[src/rtl/mem_access_unit_if.sv]
// Pipeline-side request/response signals and data-RAM bus of the load/store unit.
// The slave modport is the unit itself; the master modport is its environment (decode stage plus RAM).
interface mem_access_unit_if;
  logic        mem_read_flag;
  logic        mem_write_flag;
  logic        mem_sign_flag;
  logic [3:0]  mem_sel;
  logic [31:0] mem_addr;
  logic [31:0] mem_write_data;
  logic        stall_request;
  logic [31:0] load_data;
  logic        load_valid;
  logic        misaligned_error;
  logic        bus_error;
  logic        ram_en;
  logic [3:0]  ram_write_en;
  logic [31:0] ram_addr;
  logic [31:0] ram_write_data;
  logic [31:0] ram_read_data;
  logic        ram_ready;

  modport master (
    output mem_read_flag, mem_write_flag, mem_sign_flag, mem_sel, mem_addr, mem_write_data,
           ram_read_data, ram_ready,
    input  stall_request, load_data, load_valid, misaligned_error, bus_error,
           ram_en, ram_write_en, ram_addr, ram_write_data
  );

  modport slave (
    input  mem_read_flag, mem_write_flag, mem_sign_flag, mem_sel, mem_addr, mem_write_data,
           ram_read_data, ram_ready,
    output stall_request, load_data, load_valid, misaligned_error, bus_error,
           ram_en, ram_write_en, ram_addr, ram_write_data
  );
endinterface

[src/rtl/mem_access_unit.sv]
// Load/store unit: accepts one aligned access, drives the data-RAM bus until ram_ready
// or a WAIT_LIMIT-cycle timeout, then returns the aligned and extended load result.
module mem_access_unit #(
  parameter int unsigned WAIT_LIMIT = 255
) (
  input logic               clk,
  input logic               rst_n,
  mem_access_unit_if.slave  bus
);

  typedef enum logic [1:0] {IDLE = 2'd0, WAIT = 2'd1, DONE = 2'd2} state_t;

  localparam logic [3:0] SEL_BYTE  = 4'b0001;
  localparam logic [3:0] SEL_HALF  = 4'b0011;
  localparam logic [7:0] LAST_WAIT = 8'(WAIT_LIMIT - 1);

  state_t      state_q, state_d;
  logic [31:0] addr_q, wdata_q, load_data_q;
  logic [3:0]  sel_q;
  logic        sign_q, write_q, timeout_q;
  logic [7:0]  wait_cnt_q;
  logic        req, misaligned, accept, wait_expired;

  function automatic logic [31:0] extract_load(input logic [31:0] word, input logic [1:0] off,
                                               input logic [3:0] sel, input logic sign);
    logic [31:0] shifted;
    logic [15:0] half;
    shifted = word >> {off, 3'b000};
    half    = off[1] ? word[31:16] : word[15:0];
    if (sel == SEL_BYTE)      return {{24{sign & shifted[7]}}, shifted[7:0]};
    else if (sel == SEL_HALF) return {{16{sign & half[15]}}, half};
    else                      return word;
  endfunction

  // Request decode is combinational, so it is masked by reset to keep every strobe low in reset.
  assign req          = rst_n && (bus.mem_read_flag || bus.mem_write_flag);
  assign misaligned   = ((bus.mem_sel == SEL_HALF) && bus.mem_addr[0]) ||
                        ((bus.mem_sel != SEL_BYTE) && (bus.mem_sel != SEL_HALF) &&
                         (bus.mem_addr[1:0] != 2'b00));
  assign accept       = (state_q == IDLE) && req && !misaligned;
  assign wait_expired = (state_q == WAIT) && !bus.ram_ready && (wait_cnt_q == LAST_WAIT);

  // NOTE: every signal written in always_comb gets a default first, otherwise a latch is inferred.
  always_comb begin
    state_d = state_q;
    case (state_q)
      IDLE:    if (accept) state_d = WAIT;
      WAIT:    if (bus.ram_ready || wait_expired) state_d = DONE;
      DONE:    state_d = IDLE;
      default: state_d = IDLE;
    endcase
  end

  always_comb begin
    bus.ram_write_data = wdata_q;
    case (sel_q)
      SEL_BYTE: bus.ram_write_data = {4{wdata_q[7:0]}};
      SEL_HALF: bus.ram_write_data = {2{wdata_q[15:0]}};
      default:  bus.ram_write_data = wdata_q;
    endcase
  end

  assign bus.stall_request    = accept || (state_q == WAIT);
  assign bus.misaligned_error = (state_q == IDLE) && req && misaligned;
  assign bus.ram_en           = (state_q == WAIT);
  assign bus.ram_addr         = {addr_q[31:2], 2'b00};
  assign bus.ram_write_en     = ((state_q == WAIT) && write_q) ? (sel_q << addr_q[1:0]) : 4'b0000;
  assign bus.load_valid       = (state_q == DONE) && !write_q;
  assign bus.bus_error        = (state_q == DONE) && timeout_q;
  assign bus.load_data        = load_data_q;

  // NOTE: sequential state uses non-blocking assignments so every register samples pre-edge values.
  always_ff @(posedge clk or negedge rst_n) begin
    if (!rst_n) state_q <= IDLE;
    else        state_q <= state_d;
  end

  always_ff @(posedge clk or negedge rst_n) begin
    if (!rst_n) begin
      addr_q      <= '0;
      wdata_q     <= '0;
      sel_q       <= '0;
      sign_q      <= 1'b0;
      write_q     <= 1'b0;
      timeout_q   <= 1'b0;
      wait_cnt_q  <= '0;
      load_data_q <= '0;
    end else if (accept) begin
      // Both flags set means a store.
      addr_q     <= bus.mem_addr;
      wdata_q    <= bus.mem_write_data;
      sel_q      <= bus.mem_sel;
      sign_q     <= bus.mem_sign_flag;
      write_q    <= bus.mem_write_flag;
      timeout_q  <= 1'b0;
      wait_cnt_q <= '0;
    end else if (state_q == WAIT) begin
      if (state_d == DONE) begin
        timeout_q <= wait_expired;
        if (!write_q)
          load_data_q <= extract_load(bus.ram_ready ? bus.ram_read_data : 32'h0,
                                      addr_q[1:0], sel_q, sign_q);
      end else begin
        wait_cnt_q <= wait_cnt_q + 8'd1;
      end
    end
  end

endmodule

[src/flat_wrapper.sv]
// flat-port wrapper written by rule: the top's interface ports become plain ports
module mem_access_unit_flat 
#(
  parameter int unsigned WAIT_LIMIT = 255
)
  (clk, rst_n, bus_mem_read_flag, bus_mem_write_flag, bus_mem_sign_flag, bus_mem_sel, bus_mem_addr, bus_mem_write_data, bus_ram_read_data, bus_ram_ready, bus_stall_request, bus_load_data, bus_load_valid, bus_misaligned_error, bus_bus_error, bus_ram_en, bus_ram_write_en, bus_ram_addr, bus_ram_write_data);
  mem_access_unit_if bus_i ();
  input logic clk;
  input logic rst_n;
  input wire logic [$bits(bus_i.mem_read_flag)-1:0] bus_mem_read_flag;
  input wire logic [$bits(bus_i.mem_write_flag)-1:0] bus_mem_write_flag;
  input wire logic [$bits(bus_i.mem_sign_flag)-1:0] bus_mem_sign_flag;
  input wire logic [$bits(bus_i.mem_sel)-1:0] bus_mem_sel;
  input wire logic [$bits(bus_i.mem_addr)-1:0] bus_mem_addr;
  input wire logic [$bits(bus_i.mem_write_data)-1:0] bus_mem_write_data;
  input wire logic [$bits(bus_i.ram_read_data)-1:0] bus_ram_read_data;
  input wire logic [$bits(bus_i.ram_ready)-1:0] bus_ram_ready;
  output wire logic [$bits(bus_i.stall_request)-1:0] bus_stall_request;
  output wire logic [$bits(bus_i.load_data)-1:0] bus_load_data;
  output wire logic [$bits(bus_i.load_valid)-1:0] bus_load_valid;
  output wire logic [$bits(bus_i.misaligned_error)-1:0] bus_misaligned_error;
  output wire logic [$bits(bus_i.bus_error)-1:0] bus_bus_error;
  output wire logic [$bits(bus_i.ram_en)-1:0] bus_ram_en;
  output wire logic [$bits(bus_i.ram_write_en)-1:0] bus_ram_write_en;
  output wire logic [$bits(bus_i.ram_addr)-1:0] bus_ram_addr;
  output wire logic [$bits(bus_i.ram_write_data)-1:0] bus_ram_write_data;
  assign bus_i.mem_read_flag = bus_mem_read_flag;
  assign bus_i.mem_write_flag = bus_mem_write_flag;
  assign bus_i.mem_sign_flag = bus_mem_sign_flag;
  assign bus_i.mem_sel = bus_mem_sel;
  assign bus_i.mem_addr = bus_mem_addr;
  assign bus_i.mem_write_data = bus_mem_write_data;
  assign bus_i.ram_read_data = bus_ram_read_data;
  assign bus_i.ram_ready = bus_ram_ready;
  assign bus_stall_request = bus_i.stall_request;
  assign bus_load_data = bus_i.load_data;
  assign bus_load_valid = bus_i.load_valid;
  assign bus_misaligned_error = bus_i.misaligned_error;
  assign bus_bus_error = bus_i.bus_error;
  assign bus_ram_en = bus_i.ram_en;
  assign bus_ram_write_en = bus_i.ram_write_en;
  assign bus_ram_addr = bus_i.ram_addr;
  assign bus_ram_write_data = bus_i.ram_write_data;
  mem_access_unit #(.WAIT_LIMIT(WAIT_LIMIT)) u_core (.clk(clk), .rst_n(rst_n), .bus(bus_i));
endmodule
[config.mk]
export PLATFORM = ihp-sg13g2
export DESIGN_NAME = mem_access_unit_flat
export DESIGN_NICKNAME = d
export VERILOG_FILES = /design/src/rtl/mem_access_unit_if.sv /design/src/rtl/mem_access_unit.sv /design/src/flat_wrapper.sv
export SDC_FILE = /design/constraint.sdc
export NUM_CORES = 1
export LEC_CHECK = 0
export ABC_AREA = 1
export BUFFER_PORTS_ARGS = -buffer_cell sg13g2_buf_2
export CAP_MARGIN = 20
export CORE_UTILIZATION = 50
export DETAILED_ROUTE_END_ITERATION = 8
export GPL_TIMING_DRIVEN = 0
export PLACE_DENSITY_LB_ADDON = 0.3
export SYNTH_ARGS = -nofsm -noshare
export SYNTH_HDL_FRONTEND = slang
export SYNTH_SLANG_ARGS = --single-unit
[constraint.sdc]
create_clock -name clk -period 2 [get_ports clk]
set_clock_uncertainty 0.05 [all_clocks]
set_input_delay 0.1 -clock clk [delete_from_list [all_inputs] [get_ports clk]]
set_output_delay 0.1 -clock clk [all_outputs]
set_load 0.02 [all_outputs]
==> results of run 1 <==
repair_timing:
| action | 4_1_cts | 5_1_grt |
|---|---|---|
| gates resized for setup | 5 | 5 |
| hold buffers | 78 | 0 |
| pin swaps | 0 | 1 |
| setup buffers | 0 | 2 |
| setup endpoints to repair | 16 | 11 |
| hold endpoints to repair | 78 | 0 |
worst max path at each step:
stage                               end  cells past startpoint  slack (ns)            start
2_1_floorplan  u_core.bus.load_data[21]                     10        0.89  u_core.sel_q[2]
3_3_place_gp          bus_stall_request                      9       -0.43            rst_n
3_5_place_dp          u_core.addr_q[10]                     13       -0.14            rst_n
4_1_cts               bus_stall_request                     13        0.02   bus_mem_sel[3]
5_1_grt          bus_ram_write_data[11]                     10       0.008  u_core.sel_q[2]
6_report         bus_ram_write_data[14]                     11        0.10  u_core.sel_q[2]
report_power, final:
group	switching [mW]	internal (mW)
registers	0.301	4.05
clock network	0.979	2.39
logic	1.53	1.21
total	2.81	7.65
flip-flops by register name, summed over array words and instances (netlist names):
name	flops
u_core.wdata_q	32
u_core.write_q	1
u_core.state_q	2
u_core.timeout_q	1
u_core.wait_cnt_q	8
u_core.sign_q	1
u_core.bus.load_data	32
u_core.addr_q	32
u_core.sel_q	4
final cells by class:
class                           instances  share of cell area
Buffer                                 86              0.0501
Clock buffer                           49              0.0912
Clock inverter                         15             0.00495
Inverter                               48              0.0162
Multi-Input combinational cell        484               0.281
Sequential cell                       113               0.336
Tie cell                                2            0.000880
Timing Repair Buffer                  347               0.220
placed cells by master (no fill, tap or decap), drive strengths merged:
cell	synthesis	routed
nand2b	4	4
and3	1	1
nor2b	11	11
dfrbpq	113	113
nand2	176	176
xor2	1	1
tielo	1	2
nor2	73	73
inv	48	63
o21ai	32	32
xnor2	1	1
dlygate4sd3	0	78
nor3	7	7
mux2	63	63
buf	86	404
nand3	62	62
a21oi	52	52
nand4	1	1
worst max-delay path: cells and delay by family (launching register included):
family | cells | cell delay [ns]
compound gates | 1 | 0.08
buf+inv | 6 | 0.76
flops | 1 | 0.21
simple gates | 4 | 0.34
kinds of logic after synthesis:
logic type,after synthesis
and+or+nand+nor,335
buffers and inverters,134
DFF,113
AOI/OAI and AO/OA,84
muxes,63
xor gates and xnor gates,2
other,1
through the flow:
step / TNS [ns] / hold slack [ns] / area [um2]
finish: 0 / 0.0239 / 16500
global route: 0 / 0.0186 / 16500
CTS: 0 / 0.00555 / 16500
detailed placement: -2.26 / 0.234 / 13600
global placement: -27.52 / 0.225 / 13200
floorplan: 0 / 0.147 / 11300
metal layers:
layer / vias up / global-route usage
Metal3: 254 / 0.187
Metal2: 3088 / 0.335
Metal1: 3234 / -
Metal5: - / 0
Metal4: 0 / 0.0111
==> out/qor.yml, run 1 <==
design.core.area_um2: 22100
regToRegEndpoint: "u_core.addr_q[11]"
r2r_start: "u_core.state_q[1]"
worstPathArrival_ns: 1.75
antenna_left: 0
status: "finished, violations left"
required_ns: 1.85
holdPathEnd: "u_core.bus.load_data[1]"
nets: 1237
ios: 211
yosysMostFrequentCell: "nand2_1"
gp_congestion: 0.594
yosysSeqAreaShare: 0.491
grt_first_pass_wirelength_um: 49300
synth.area.top_cells: "dfrbpq_1 (49%), nand2_1 (11%), mux2_1 (10%)"
syn_inst: 732
peakVddDrop_mv: 15.7
cts_tree: "done"
die_w_um: 185
antenna_found_initial: 0
io_buffers: 208
yosysWarnings: 1
drive_above_1_share: 0.287
die_area_um2: 34300
multi_input_area_um2: 4640
finalSetupViolations: 0
startpoint_type: "register"
yosys_register_bits: 113
drc: 0
drt-initial-drc-count: 485
endpoint_kind: "primary output"
leakagePower_nw: 511
grt_usage: 0.129
worstMarginPinSlew_ns: 0.293
crit_top_cell: "buf_2"
metal3_length_um: 13600
place_ws_ns: -0.136
fin_ws_ns: 0.104
ff2ff_path_depth: 10
wl_per_cell_um: 29.0
synth.avg_cell_area_um2: 15.4
muxShareOfSynthArea: 0.101
path_class: "register to primary output"
first_global_vias: 6660
drt-metal2-wl_um: 17500
dr_wl_metal4_um: 2080
synth_area_um2: 11300
vias_per_cell: 5.75
hold_path_class: "input pin to register"
fp.dieH_um: 185
fmax_ghz: 0.527
finalCritPeriodShare: 0.948
cts.clk_slew.worst_paths_ns: 0.02
slew_violations: 0
slew_headroom: 0.883
synth_xor_area_frac: 0.00257
dr.max_layer_used: "Metal4"
synth.distinct_cells: 25
dr.pass1.iters: 4
synth_top_cell_by_area: "dfrbpq_1"
final_core_util: 0.747
p_per_area_nw_per_um2: 634
numPlacedInstances: 1000
cts-root-buf: "buf_8"
cts.htree.levels: 5
rrSetupSlack_ns: 0.41
numCtsBuffers: 49
synth-simple-area-share: 0.235
routed_wl_um: 33200
synth_comb_area_leader: "simple AND/OR/NAND/NOR gates"
period_needed_ns: 1.90
max-cap-violations: 0
crit_chain: "nor2_2, nand2_1, buf_4, nor2_2, buf_2, buf_2, buf_4, buf_2, nand2_1, o21ai_1, buf_2"
synth_top_area_frac: 0.491
grt_max_degree: 17
synth_compound_area_frac: 0.0724
initial_core_util: 0.511
rsz0062_at_grt: "no"
violations: "max-fanout violations"
slowest_stage: "dfrbpq_1"
critPathMaxFanout: 8
grt_overflow: 0
diodes: 0
hp-start: "bus_ram_read_data[17]"
instances_no_fill: 1144
num_tap_cells: 0
total_power_mw: 10.5
hold_viol_final: 0
drv_fanout: 1
hold_depth: 5
rows: 39
synth_ff_type: "dfrbpq_1"
clockBufferDepth: 3
place_hpwl_um: 23300
cts.sinks: 113
ff_latch_area_um2: 5540
synthTopCellsByCount: "nand2_1 (164), dfrbpq_1 (113), nor2_1 (69)"
fillCellCount: 926
num_vias: 6576
cpPeakStageDelay_ns: 0.21
clk_latency_ns: 0.36
area_growth_syn_to_layout_pct: 46.3
No activity file was read; power rests on OpenSTA's default activity.
==> run 2: changes to the inputs <==
==> constraint.sdc (replaced) <==
create_clock -name clk -period 2 [get_ports clk]
set_clock_uncertainty 0.05 [all_clocks]
set_input_delay 0.4 -clock clk [delete_from_list [all_inputs] [get_ports clk]]
set_output_delay 0.4 -clock clk [all_outputs]
set_load 0.02 [all_outputs]
==> out/qor.yml, run 2 (same netlist as run 1, synthesis figures left out) <==
status: "finished, violations left"
violations: "max-fanout violations"
die_w_um: 185
initial_core_util: 0.511
crit_chain: "buf_2, inv_1, nand3_1, o21ai_1, nand2_1, buf_4, buf_4, buf_8, buf_8, buf_8, nand2_1, buf_8"
ctsHoldBuffers: 0
slew_headroom: 0.889
fillCellCount: 1063
cts.htree.levels: 5
hold_depth: 3
clockBufferDepth: 3
hold_path_class: "input pin to register"
crit_top_cell: "buf_8"
drv_fanout: 1
cts_tree: "done"
grt_first_pass_wirelength_um: 44200
worstPathArrival_ns: 1.47
crit_start: "bus_mem_sel[2]"
num_vias: 5905
dr.pass1.iters: 5
drt-initial-drc-count: 342
slew_violations: 0
numCtsBuffers: 49
finalCritPeriodShare: 0.958
fmax_ghz: 0.522
hold_viol_final: 0
cts.clk_slew.worst_paths_ns: 0.02
numPlacedInstances: 1000
ff2ff_path_depth: 11
peakVddDrop_mv: 17.0
layout_commonest_cell: "buf_2"
rrSetupSlack_ns: 0.44
drive_above_1_share: 0.315
critPathMaxFanout: 8
num_tap_cells: 0
vias_per_cell: 5.52
drt-metal2-wl_um: 15500
cts-root-buf: "buf_8"
startpoint_type: "input pin"
place_hpwl_um: 23300
fp.dieH_um: 185
regToRegEndpoint: "u_core.bus.load_data[11]"
slowest_stage: "o21ai_1"
max-cap-violations: 0
ios: 211
io_buffers: 208
hp-start: "bus_mem_write_data[14]"
period_needed_ns: 1.92
p_per_area_nw_per_um2: 668
dr_wl_metal4_um: 989
multi_input_area_um2: 4660
gp_congestion: 0.594
antenna_found_initial: 0
worstMarginPinSlew_ns: 0.278
routed_wl_um: 29300
wl_per_cell_um: 27.4
drc: 0
nets: 1162
required_ns: 1.55
leakagePower_nw: 542
die_area_um2: 34300
diodes: 0
finalSetupViolations: 0
critPathTopFamily: "buffers and inverters"
grt_max_degree: 17
cts.sinks: 113
holdPathEnd: "u_core.wdata_q[14]"
path_class: "input pin to primary output"
antenna_left: 0
holdWs_ns: 0.169
ff_latch_area_um2: 5540
placedInstanceArea_um2: 13600
final_cell_mix: "buf_2 (225), nand2_1 (161), dfrbpq_1 (112)"
clk_latency_ns: 0.36
r2r_start: "u_core.addr_q[1]"
endpoint_kind: "primary output"
design.core.area_um2: 22100
grt_overflow: 0
crit_buf_inv: 8
metal3_length_um: 12800
first_global_vias: 6223
grt_usage: 0.114
rows: 39
instances_no_fill: 1069
cpPeakStageDelay_ns: 0.18
area_growth_syn_to_layout_pct: 37.1
final_area_um2: 15500
## run 2: cell count changes in the layout (fill, tap and decap cells not counted), moves of 3 or more
cell and delta:
nand2_2 +3, buf_8 +10, dlygate4sd3_1 -78, buf_2 -7
nand2_1 -3
## run 2: area by class of cell
| cell class | count | share of cell area |
|---|---|---|
| buffer | 86 | 0.0562 |
| multi-input combinational | 484 | 0.301 |
| sequential | 113 | 0.358 |
| inverter | 48 | 0.0173 |
| tie | 2 | 0.000939 |
| clock inverter | 15 | 0.00528 |
| timing repair buffer | 272 | 0.163 |
| clock buffer | 49 | 0.0973 |
## run 2: timing repair
item | 4_1_cts | 5_1_grt
setup endpoints to repair | 35 | 20
hold endpoints to repair | 0 | 0
pin swaps | 2 | 5
gates resized for setup | 21 | 19
setup buffers | 4 | 3
## run 2: tightest hold or removal path, stage by stage
cell and delay, ns:
buf_2 0.05, nor2_1 0.03, a21oi_1 0.03
## run 2: power breakdown
group / internal, mW / total (mW) / switching (mW)
logic: 1.21 / 2.68 / 1.47
clock network: 2.39 / 3.32 / 0.934
registers: 4.05 / 4.33 / 0.277
## run 2: how the worst max path moves through the flow
stage,end,slack [ns],cells past startpoint
after detailed placement,bus_stall_request,-0.71,14
final,bus_stall_request,0.08,12
after CTS,bus_stall_request,-0.02,12
after global placement,bus_stall_request,-1.03,9
after floorplan,bus_stall_request,0.48,8
after global routing,bus_ram_write_data[13],-0.01,11
## run 2: metal layers
layer | up-vias | GRT usage | share of wire
Metal1 | 3086 | - | -
Metal2 | 2679 | 0.283 | 0.53
Metal3 | 140 | 0.182 | 0.44
Metal4 | 0 | 0.00275 | 0.034
Metal5 | - | 0 | 0
## run 2: per-stage QoR
stage	total power [mW]	utilization	setup TNS (ns)	setup WS, ns
after floorplan	5.81	-	0	0.483
after global placement	6.80	0.597	-59.73	-1.03
after detailed placement	6.91	0.616	-17.68	-0.710
after CTS	10.3	0.693	-0.0193	-0.0193
after global routing	10.7	0.700	-0.0177	-0.0127
final	10.3	0.700	0	0.0844
==> run 3: changes to the inputs <==
Settings changed: TNS_END_PERCENT from default to 20.
Clock period 2 ns to 2.3 ns, I/O delays scaled along.
==> out/qor.yml, run 3 (same netlist as run 1, synthesis figures left out) <==
status: "finished, violations left"
violations: "max-fanout violations"
num_vias: 5865
nets: 1157
drc: 0
period_needed_ns: 2.19
hold_depth: 3
initial_core_util: 0.511
finalSetupViolations: 0
routed_wl_um: 29100
hold_path_class: "input pin to register"
ios: 211
die_w_um: 185
total_power_mw: 8.90
grt_first_pass_wirelength_um: 44000
dr.pass1.iters: 4
endpoint_kind: "primary output"
worstPathArrival_ns: 1.68
r2r_start: "u_core.addr_q[1]"
layout_commonest_cell: "buf_2"
drt-initial-drc-count: 300
startpoint_type: "register"
cts.sinks: 113
cts_tree: "done"
grt_usage: 0.114
holdWs_ns: 0.231
antenna_found_initial: 0
fp.dieH_um: 185
path_class: "register to primary output"
rows: 39
slew_violations: 0
cts.clk_slew.worst_paths_ns: 0.02
leakagePower_nw: 549
num_tap_cells: 0
worstMarginPinSlew_ns: 0.276
final_cell_mix: "buf_2 (227), nand2_1 (164), dfrbpq_1 (113)"
p_per_area_nw_per_um2: 584
gp_congestion: 0.594
numCtsBuffers: 49
antenna_left: 0
die_area_um2: 34300
hold_viol_final: 0
clockBufferDepth: 3
finalCritPeriodShare: 0.951
vias_per_cell: 5.51
first_global_vias: 6195
critPathMaxFanout: 8
area_growth_syn_to_layout_pct: 35.1
crit_start: "u_core.sel_q[2]"
drive_above_1_share: 0.307
ctsHoldBuffers: 0
grt_overflow: 0
rsz0062_at_grt: "no"
required_ns: 1.79
place_hpwl_um: 23300
io_buffers: 208
clk_latency_ns: 0.36
fmax_ghz: 0.457
hp-start: "bus_mem_write_data[14]"
cts.htree.levels: 5
diodes: 0
peakVddDrop_mv: 10.2
slew_headroom: 0.890
drv_fanout: 1
ff2ff_path_depth: 11
fillCellCount: 1082
wl_per_cell_um: 27.3
max-cap-violations: 0
cts-root-buf: "buf_8"
grt_max_degree: 17
design.core.area_um2: 22100
run 3: changes by cell type in the layout (fill, tap and decap cells not counted), moves of 2 or more:
cell,before,now
buf_8,44,35
buf_4,18,21
nand2_1,161,164
nand2_2,15,12
buf_2,225,227
run 3: cell type report:
type	count	area [um2]	share of cell area
Tie cell	2	14.5	0.000952
Buffer	86	827	0.0543
Timing Repair Buffer	267	2370	0.155
Clock inverter	15	81.6	0.00536
Clock buffer	49	1500	0.0987
Inverter	48	267	0.0175
Sequential cell	113	5540	0.363
Multi-Input combinational cell	484	4640	0.304
run 3: final timing paths:
check,slack (ns),end
setup / recovery,0.11,bus_ram_write_data[14]
hold / removal,0.23,u_core.wdata_q[14]
setup reg to reg,0.77,u_core.bus.load_data[11]
hold reg to reg,0.24,u_core.bus.load_data[12]
max in group asynchronous,1.10,u_core.wdata_q[22]
min in group asynchronous,0.29,u_core.wdata_q[24]
run 3: layer usage:
layer	GRT usage	share of wire	vias to the layer above	wire (um)
Metal4	0.00275	0.032	0	924
Metal5	0	0	-	0
Metal1	-	-	3076	-
Metal3	0.181	0.44	136	12800
Metal2	0.282	0.53	2653	15400
run 3: stage by stage:
stage          utilization  setup slack (ns)  cells  setup TNS (ns)  instance area [um2]
2_1_floorplan            -             0.663    733               0                11300
3_3_place_gp         0.597            -0.846    941          -33.16                13200
3_5_place_dp         0.616            -0.530   1000           -4.42                13600
4_1_cts              0.689            0.0155   1064               0                15200
5_1_grt              0.690            0.0170   1064               0                15200
6_report             0.690             0.114   1064               0                15200
run 3: worst max-delay path: stages, from the launching register on:
cell	delay, ns
dfrbpq_1	0.21
nor2_2	0.11
nand2_1	0.07
buf_4	0.10
nor2_2	0.09
buf_2	0.11
buf_4	0.12
buf_4	0.12
buf_4	0.12
nand2_1	0.08
o21ai_1	0.06
buf_2	0.12
run 3: what timing repair did:
item	in CTS	in global routing
pin swaps	1	0
cloned	0	0
gates resized for setup	9	5
setup buffers	2	0
endpoints found under the setup margin	16	7
run 3: power by group:
group	internal [mW]	total, mW	switching (mW)
Combinational	0.990	2.25	1.26
Sequential	3.52	3.76	0.237
Clock	2.08	2.89	0.812
Total	6.59	8.90	2.31
